--- src/rtl/alu_dispatch.sv ---
// RV32I execute-stage dispatch: decodes one instruction per cycle into ALU control/operands.
// Define ALU_DISPATCH_SKID_EN for a 2-entry skid with registered in_ready; otherwise a single stage.
module alu_dispatch #(
  parameter int unsigned DATA_WIDTH = 32
) (
  input  logic                  clk,
  input  logic                  rst_n,
  input  logic                  in_valid,
  output logic                  in_ready,
  input  logic [31:0]           in_instr,
  input  logic [DATA_WIDTH-1:0] in_pc,
  input  logic [DATA_WIDTH-1:0] in_rs1_val,
  input  logic [DATA_WIDTH-1:0] in_rs2_val,
  output logic                  out_valid,
  input  logic                  out_ready,
  output logic [3:0]            alu_ctrl,
  output logic [DATA_WIDTH-1:0] alu_in_1,
  output logic [DATA_WIDTH-1:0] alu_in_2,
  input  logic                  b_flag,
  output logic [4:0]            out_rd,
  output logic                  out_we,
  output logic                  out_is_branch,
  output logic [DATA_WIDTH-1:0] out_target,
  output logic                  branch_taken,
  output logic                  out_illegal
);

  localparam logic [6:0] OPC_OP     = 7'b0110011;
  localparam logic [6:0] OPC_OPIMM  = 7'b0010011;
  localparam logic [6:0] OPC_LUI    = 7'b0110111;
  localparam logic [6:0] OPC_AUIPC  = 7'b0010111;
  localparam logic [6:0] OPC_BRANCH = 7'b1100011;

  typedef struct packed {
    logic [3:0]            ctrl;
    logic [DATA_WIDTH-1:0] in1;
    logic [DATA_WIDTH-1:0] in2;
    logic [DATA_WIDTH-1:0] target;
    logic [4:0]            rd;
    logic                  we;
    logic                  is_branch;
    logic                  invert;
    logic                  illegal;
  } entry_t;

  logic [6:0]            opcode;
  logic [6:0]            funct7;
  logic [2:0]            funct3;
  logic [DATA_WIDTH-1:0] imm_i;
  logic [DATA_WIDTH-1:0] imm_u;
  logic [DATA_WIDTH-1:0] imm_b;
  logic [DATA_WIDTH-1:0] shamt;
  logic                  legal;
  entry_t                dec;
  entry_t                main_q;
  logic                  accept;
  logic                  drain;

  assign opcode = in_instr[6:0];
  assign funct3 = in_instr[14:12];
  assign funct7 = in_instr[31:25];
  assign imm_i  = {{(DATA_WIDTH-12){in_instr[31]}}, in_instr[31:20]};
  assign imm_u  = DATA_WIDTH'({in_instr[31:12], 12'b0});
  assign imm_b  = {{(DATA_WIDTH-13){in_instr[31]}}, in_instr[31], in_instr[7],
                   in_instr[30:25], in_instr[11:8], 1'b0};
  assign shamt  = {{(DATA_WIDTH-5){1'b0}}, in_instr[24:20]};

  always_comb begin
    dec   = '0;
    legal = 1'b1;
    case (opcode)
      OPC_OP: begin
        legal = (funct7 == 7'b0000000) ||
                (funct7 == 7'b0100000 && (funct3 == 3'b000 || funct3 == 3'b101));
        dec.ctrl = {in_instr[30], funct3};
        dec.in1  = in_rs1_val;
        dec.in2  = in_rs2_val;
        dec.rd   = in_instr[11:7];
        dec.we   = 1'b1;
      end
      OPC_OPIMM: begin
        dec.ctrl = {1'b0, funct3};
        dec.in1  = in_rs1_val;
        dec.in2  = imm_i;
        dec.rd   = in_instr[11:7];
        dec.we   = 1'b1;
        if (funct3 == 3'b001) begin
          legal   = (funct7 == 7'b0000000);
          dec.in2 = shamt;
        end else if (funct3 == 3'b101) begin
          legal       = (funct7 == 7'b0000000) || (funct7 == 7'b0100000);
          dec.ctrl[3] = in_instr[30];
          dec.in2     = shamt;
        end
      end
      OPC_LUI: begin
        dec.in2 = imm_u;
        dec.rd  = in_instr[11:7];
        dec.we  = 1'b1;
      end
      OPC_AUIPC: begin
        dec.in1 = in_pc;
        dec.in2 = imm_u;
        dec.rd  = in_instr[11:7];
        dec.we  = 1'b1;
      end
      OPC_BRANCH: begin
        dec.in1       = in_rs1_val;
        dec.in2       = in_rs2_val;
        dec.is_branch = 1'b1;
        dec.target    = in_pc + imm_b;
        // Odd funct3 (BNE/BGE/BGEU) is the complement of its even partner's flag
        dec.invert    = funct3[0];
        case (funct3[2:1])
          2'b00:   dec.ctrl = 4'b1000;
          2'b10:   dec.ctrl = 4'b0010;
          2'b11:   dec.ctrl = 4'b0011;
          default: legal = 1'b0;
        endcase
      end
      default: legal = 1'b0;
    endcase
    if (!legal) begin
      dec         = '0;
      dec.illegal = 1'b1;
    end
    if (dec.rd == 5'd0) dec.we = 1'b0;
  end

  assign accept = in_valid && in_ready;
  assign drain  = out_valid && out_ready;

`ifdef ALU_DISPATCH_SKID_EN
  typedef enum logic [1:0] {EMPTY, ONE, TWO} state_t;
  state_t state;
  entry_t skid_q;
  logic   ready_q;

  assign in_ready = ready_q;

  always_ff @(posedge clk) begin
    if (!rst_n) begin
      state   <= EMPTY;
      main_q  <= '0;
      skid_q  <= '0;
      ready_q <= 1'b1;
    end else begin
      case (state)
        EMPTY: begin
          if (accept) begin
            main_q <= dec;
            state  <= ONE;
          end
        end
        ONE: begin
          if (accept && !drain) begin
            skid_q  <= dec;
            state   <= TWO;
            ready_q <= 1'b0;
          end else if (!accept && drain) begin
            state <= EMPTY;
          end else if (accept && drain) begin
            main_q <= dec;
          end
        end
        TWO: begin
          if (drain) begin
            main_q  <= skid_q;
            state   <= ONE;
            ready_q <= 1'b1;
          end
        end
        default: begin
          state   <= EMPTY;
          ready_q <= 1'b1;
        end
      endcase
    end
  end
`else
  typedef enum logic {EMPTY, ONE} state_t;
  state_t state;

  assign in_ready = !out_valid || out_ready;

  always_ff @(posedge clk) begin
    if (!rst_n) begin
      state  <= EMPTY;
      main_q <= '0;
    end else if (accept) begin
      main_q <= dec;
      state  <= ONE;
    end else if (drain) begin
      state <= EMPTY;
    end
  end
`endif

  assign out_valid     = (state != EMPTY);
  assign alu_ctrl      = main_q.ctrl;
  assign alu_in_1      = main_q.in1;
  assign alu_in_2      = main_q.in2;
  assign out_rd        = main_q.rd;
  assign out_we        = main_q.we;
  assign out_is_branch = main_q.is_branch;
  assign out_target    = main_q.target;
  assign out_illegal   = main_q.illegal;
  assign branch_taken  = out_valid && main_q.is_branch && (b_flag ^ main_q.invert);

endmodule

--- config.mk ---
export PLATFORM = asap7
export DESIGN_NAME = alu_dispatch
export DESIGN_NICKNAME = d
export VERILOG_FILES = /design/src/rtl/alu_dispatch.sv
export SDC_FILE = /design/constraint.sdc
export NUM_CORES = 1
export LEC_CHECK = 0
export BUFFER_PORTS_ARGS = -buffer_cell BUFx2_ASAP7_75t_R
export CAP_MARGIN = 5
export CORE_MARGIN = 2.5
export CORE_UTILIZATION = 49
export CORNER = TC
export CTS_CLUSTER_DIAMETER = 20
export DETAILED_ROUTE_END_ITERATION = 16
export GPL_TIMING_DRIVEN = 0
export PLACE_DENSITY_LB_ADDON = 0.12
export RECOVER_POWER = 50
export REMOVE_ABC_BUFFERS = 1
export SYNTH_ARGS = -nofsm -noshare
export SYNTH_HDL_FRONTEND = slang
export SYNTH_SLANG_ARGS = --single-unit
--- constraint.sdc ---
# times in ps, capacitances in fF
create_clock -name clk -period 255 [get_ports clk]
set_input_delay 12.75 -clock clk [delete_from_list [all_inputs] [get_ports clk]]
set_output_delay 12.75 -clock clk [all_outputs]
set_load 10 [all_outputs]
==> summary.md, run 1 <==
| Metric | Value |
|---|---|
| All-Layer GR Usage | 9.371% |
| Leakage | 123.6 nW |
| Gate power share | 29.0% |
| Int Power | between 800 and 900 uW |
| Worst Path Arrival | between 300 and 400 ps |
| Most frequent cells in the layout | 350 x BUFx2, 148 x INVx1, 110 x DFFHQNx1, 83 x AND2x2, 59 x AO22x1 |
| Initial Util | 50.09% |
| Worst endpoint required time | 311 ps |
| Final core utilization | 60.56% |
| Vias | around 9500 |
| Slew Viols, Final | 0 |
| Reg clk slew, reported paths | 33 ps |
| Root Buffer | BUFx4 |
| Area Overhead vs Synth | 20.89% |
| Largest net degree at the start of global routing | 59 |
| Most common cell after layout, fill and taps aside | BUFx2 |
| Skew-Pair Late Insertion Delay | 71 ps |
| Yosys cell types | 39 |
| Diode count | 0 |
| # fillers | 1239 |
| Synthesized flop and latch total | 110 |
| Rows | 55 |
| First-pass GRT wire length | between 4000 and 5000 um |
| Status | complete, but fails checks |
| Cell Pwr Density | between 8000 and 9000 mW/mm^2 |
| Crit path capture type | flip-flop |
| Seq/Total Area, Yosys | ~29% |
| Synthesized area per cell | around 0.12 um^2 |
| Critical-path cell list | BUFx6f, INVx4, AND3x1, AO21x1, NAND2x1, OR3x1, OA211x2, XNOR2x2, AO22x1 |
| Sequential fraction of design power | 43.7% |
| Initial drt markers | around 340 |
| Synth Warn # | 1 |
| Hpwl dp | 2368 um |
| Crit path largest cell delay | approximately 45 ps |
| # DRC | 0 |
| DR pass1 iterations | 4 |
| Final std cells w/o fill | ~1300 |
| Htree depth | 3 |
| Clock share of power | 27.3% |
| Via density | between 7 and 8 |
| WHS | ~4.0 ps |
| Hold Vio Cnt, Final | 0 |
| Slew at the pin closest to its max-slew limit | around 140 ps |
| DIE HEIGHT | 20.10 um |
| Highest Clock Rate | 3.792 GHz |
| Drt total wl | 3325 um |
| RSZ-0062 raised after global routing | false |
| Peak supply drop | ~3.3 mV |
| Slowest cell on crit path | AND3x1 |
| Sw Ratio | 31.10% |
| Vias in the first global route | 8431 |
| Crit path kind | in2reg |
| Core area | between 200 and 250 um^2 |
| Crit Path Max Fanout | 58 |
| Post-synth ARST share | 0% |
| CTS tree | built |
| Setup Viol. Count Final | 3 |
| Placed insts | 1134 |
| CTS Buffer Depth | 2 |
| Total gr overflow | 0 |
| Final GP Congestion | 0.5589 |
| Relative slew slack | ~58% |
| DIE AREA | around 400 um^2 |
| Final nets | 1300 |
| Final min period | ~260 ps |
| Post-Route Skew | 5.974 ps |
| NetSw | roughly 370 uW |
| Fraction of layout cells with a size suffix above 1 | a little over half |
| CTS Buf Count | 9 |
| CTS Sinks | between 100 and 150 |
| Finished Cell Area | approximately 130 um^2 |
| Dpl ws | -210.6 ps |
| I/O pins | around 240 |
| Buffers added on ports | approximately 240 |
| Placed cell area | approximately 120 um^2 |
| Mapped Area | between 100 and 150 um^2 |
| Worst hold path class | in2reg |
| Cell count after synthesis | 948 |
| Tcrit/Tclk final | 103.4% |
| Routed Antenna Nets | 0 |
| Synth Flop Type | DFFHQNx1 |
| Setup slack after layout | -8.732 ps |
| Die W | approximately 20 um |
| Failing checks | setup timing |
| Critical path launch point type | input port |
| Maxcap violations | 0 |
| Wire per inst | between 2 and 3 um |
Yosys cell counts (all sizes together) (2+ instances only):
master	count	area (um^2)
AND2	86	7.523
AND3	22	1.925
AND4	14	1.429
AND5	3	0.3499
AO21	32	2.814
AO22	60	7.888
AO221	57	8.311
AO32	30	3.499
AOI21	3	0.3499
AOI211	3	0.5249
AOI22	3	0.4374
AOI221	2	0.4082
BUF	174	12.77
DFFHQN	110	32.08
INV	149	6.517
MAJ	4	0.5249
NAND2	11	0.9623
NAND3	4	0.6415
NOR2	7	0.6124
OA21	22	2.245
OA211	42	4.899
OAI21	3	0.3499
OAI22	3	0.4374
OR2	12	1.079
OR3	12	1.050
OR4	16	1.633
XNOR2	28	4.578
XOR2	30	4.811
stage by stage:
step	setup TNS (ps)	total power, mW
after floorplan	-16374	0.7461
after global placement	-24776	0.8446
after detailed placement	-15457	0.8502
after CTS	0	1.191
after global routing	0	1.224
final	-17.51	1.193
sequential cells by signal, indices dropped and copies added (netlist names):
| name | count |
|---|---|
| alu_in_2 | 32 |
| alu_in_1 | 32 |
| main_q | 1 |
| alu_ctrl | 4 |
| out_rd | 5 |
| out_illegal | 1 |
| out_target | 32 |
| out_we | 1 |
| out_is_branch | 1 |
| out_valid | 1 |
worst max-delay path, delay by kind of cell:
kind | cells | cell delay [ps]
compound gates | 3 | 89
buf+inv | 2 | 64
xor+xnor | 1 | 30
simple gates | 3 | 91
timing repair:
action,CTS,global route
endpoints found under the setup margin,110,33
pin swaps,6,2
resized for setup,22,7
hold buffers,100,9
setup buffers,14,3
cloned,5,1
hold endpoints to repair,79,9
layer usage:
layer | up-vias | GRT usage (%) | wire length, um
M4 | 166 | 5.141 | 474
M3 | 665 | 17.71 | 1498
M5 | 0 | 4.267 | 238
M7 | - | 0 | 0
M1 | 3632 | - | -
M2 | 5069 | 18.91 | 1113
M6 | 0 | 0 | 0
layout make-up:
| cell class | count | area [um^2] | area share, % |
|---|---|---|---|
| Multi-Input combinational cell | 521 | 61.83 | 45.80 |
| Sequential cell | 110 | 32.08 | 23.76 |
| Timing Repair Buffer | 375 | 29.01 | 21.49 |
| Inverter | 149 | 6.561 | 4.860 |
| Tap cell | 110 | 3.208 | 2.376 |
| Clock buffer | 11 | 1.560 | 1.156 |
| Clock inverter | 5 | 0.7436 | 0.5508 |
cell families after synthesis:
family	synth area share, %
buf+inv	17.27
simple gates	15.65
compound gates	29.29
xor+xnor	8.408
flops	28.72
fa+ha+maj	0.6528
power groups by stage:
stage	sequential (mW)	combinational [mW]	clock, mW
global route	0.521	0.359	0.344
finish	0.521	0.346	0.326
global placement	0.544	0.301	0
CTS	0.521	0.341	0.329
detailed placement	0.544	0.306	0
floorplan	0.544	0.203	0
final timing paths:
kind,depth (start not counted),endpoint,start,slack [ps]
max,9,out_target[29],in_instr[31],-9
min,3,alu_in_1[30],in_pc[30],4
max reg2reg,7,alu_in_1[13],out_valid,7
min reg2reg,1,out_illegal,out_illegal,58
Power figures use the tool's default switching activity.
==> run 2: changes to the inputs <==
CORE_MARGIN = not set   (was 2.5)
CORE_UTILIZATION = 50   (was 49)
CTS_BUF_LIST = BUFx4_ASAP7_75t_R   (was not set)
SKIP_CTS_REPAIR_TIMING = 1   (was not set)
==> run 2 against run 1 <==
The flow still finishes with violations (setup timing); count of clock-buffer cells in the layout is 2 lower; sequential share of layout area is 0.13 points lower; sequential cell count stayed put; final cell count is 0.55% higher; routed wire length is 11% lower; worst setup slack better by 1.5 ps; worst hold slack worse by 0.94 ps; critical path depth is 1 lower; critical endpoint is now alu_in_1[10]; largest cell class unchanged.
==> summary.md, run 2 (synthesis gave the netlist of run 1 again) <==
| Metric | Value |
|---|---|
| CTS Sinks | 110 (unchanged) |
| Crit path capture type | flip-flop (unchanged) |
| Slew at the pin closest to its max-slew limit | 145.6 ps (was 135.5 ps) |
| Hold Vio Cnt, Final | 0 (unchanged) |
| Leakage | 125.8 nW (was 123.6 nW) |
| Worst endpoint required time | 322 ps (was 311 ps) |
| # DRC | 0 (unchanged) |
| All-Layer GR Usage | 11.11% (was 9.371%) |
| Htree depth | 3 (unchanged) |
| Peak supply drop | 2.999 mV (was 3.264 mV) |
| DIE HEIGHT | 16.94 um (was 20.10 um) |
| DIE AREA | 287.1 um^2 (was 403.8 um^2) |
| Initial drt markers | 228 (was 343) |
| Placed cell area | 121.2 um^2 (was 121.3 um^2) |
| WHS | 3.044 ps (was 3.981 ps) |
| DR pass1 iterations | 8 (was 4) |
| Largest net degree at the start of global routing | 59 (unchanged) |
| Setup Viol. Count Final | 16 (was 3) |
| Final min period | 262.2 ps (was 263.7 ps) |
| Vias | 9495 (was 9532) |
| Final nets | 1307 (was 1300) |
| Dpl ws | -200.6 ps (was -210.6 ps) |
| Final core utilization | 61.32% (was 60.56%) |
| Total gr overflow | 0 (unchanged) |
| Vias in the first global route | 8064 (was 8431) |
| Critical path launch point type | flip-flop (was input port) |
| Finished Cell Area | 135.7 um^2 (was 135.0 um^2) |
| Worst Path Arrival | 329 ps (was 320 ps) |
| Most common cell after layout, fill and taps aside | BUFx2 (unchanged) |
| Drt total wl | 2956 um (was 3325 um) |
| Highest Clock Rate | 3.814 GHz (was 3.792 GHz) |
| Most frequent cells in the layout | 340 x BUFx2, 148 x INVx1, 110 x DFFHQNx1, 82 x AND2x2, 59 x AO22x1 (was 350 x BUFx2, 148 x INVx1, 110 x DFFHQNx1, 83 x AND2x2, 59 x AO22x1) |
| Root Buffer | BUFx4 (unchanged) |
| CTS tree | built (unchanged) |
| Crit path kind | reg2reg (was in2reg) |
| Maxcap violations | 0 (unchanged) |
| Core area | 221.3 um^2 (was 222.9 um^2) |
| Diode count | 0 (unchanged) |
| Rows | 55 (unchanged) |
| Reg clk slew, reported paths | 33 ps (about the same) |
| Skew-Pair Late Insertion Delay | 69 ps (was 71 ps) |
| Hpwl dp | 1984 um (was 2368 um) |
| Relative slew slack | 54.50% (was 57.66%) |
| Fraction of layout cells with a size suffix above 1 | 53.65% (was 53.37%) |
| Routed Antenna Nets | 0 (unchanged) |
| Final std cells w/o fill | 1288 (was 1281) |
| CTS Buf Count | 9 (unchanged) |
| RSZ-0062 raised after global routing | true (was false) |
| CTS Buffer Depth | 2 (unchanged) |
| Buffers added on ports | 243 (unchanged) |
| Initial Util | 50.45% (was 50.09%) |
| Wire per inst | 2.295 um (was 2.596 um) |
| Worst hold path class | in2reg (unchanged) |
| Setup slack after layout | -7.193 ps (was -8.732 ps) |
| I/O pins | 244 (unchanged) |
| Crit Path Max Fanout | 7 (was 58) |
| Cell Pwr Density | 8373 mW/mm^2 (was 8839 mW/mm^2) |
| # fillers | 1223 (was 1239) |
| Tcrit/Tclk final | 102.8% (was 103.4%) |
| Slew Viols, Final | 0 (unchanged) |
| Placed insts | 1134 (unchanged) |
| Area Overhead vs Synth | 21.54% (was 20.89%) |
| Via density | 7.372 (was 7.441) |
| Final GP Congestion | 0.5684 (was 0.5589) |
| Post-Route Skew | 5.183 ps (was 5.974 ps) |
| Status | complete, but fails checks (unchanged) |
| Failing checks | setup timing (unchanged) |
| First-pass GRT wire length | 4092 um (was 4803 um) |
| Die W | 16.94 um (was 20.10 um) |
-- run 2: changes by cell type in the layout (fill, tap and decap cells not counted), moves of 2 or more --
cell	delta
INVx2	+2
BUFx3	+10
BUFx10	-2
BUFx12f	+3
BUFx4	+2
BUFx2	-10
-- run 2: path summary, 6_finish.rpt --
check                    from            to  slack [ps]  depth (start not counted)
setup / recovery    out_valid  alu_in_1[10]          -7                          8
hold / removal       in_pc[6]   alu_in_1[6]           3                          3
setup reg to reg    out_valid  alu_in_1[10]          -7                          8
hold reg to reg   out_illegal   out_illegal          58                          1
-- run 2: stage by stage --
step	TNS, ps	total power [mW]
finish	-62.46	1.136
detailed placement	-15295	0.8485
global route	-335.7	1.166
CTS	-11216	1.094
floorplan	-16374	0.7461
global placement	-25251	0.8440
-- run 2: worst max-delay path, stage by stage, from the launching register on --
cell and delay, ps:
DFFHQNx1 67, OR2x6 32, NAND2x2 13, BUFx12f 23
BUFx12f 18, BUFx12f 18, BUFx12f 18, AO221x1 29
OA211x2 38
-- run 2: cell type report --
type,count,area [um^2],area share (%)
clock buffer,9,0.9185,0.6768
clock inverter,7,0.6124,0.4512
inverter,149,6.590,4.856
multi-input combinational,522,62.11,45.76
sequential,110,32.08,23.63
tap,110,3.208,2.363
timing repair buffer,381,30.21,22.26
-- run 2: routing by layer --
metal / up-vias / GRT usage [%] / routed length [um]
M3: 686 / 22.13 / 1412
M6: 0 / 0 / 0
M7: - / 0 / 0
M5: 0 / 2.920 / 133
M1: 3649 / - / -
M4: 163 / 5.156 / 351
M2: 4997 / 24.14 / 1058
-- run 2: report_power, final --
group	total (mW)	internal (mW)	leakage, nW	switching [mW]
Combinational	0.350	0.175	99.8	0.175
Sequential	0.521	0.518	24.3	0.00314
Clock	0.265	0.0782	1.79	0.187
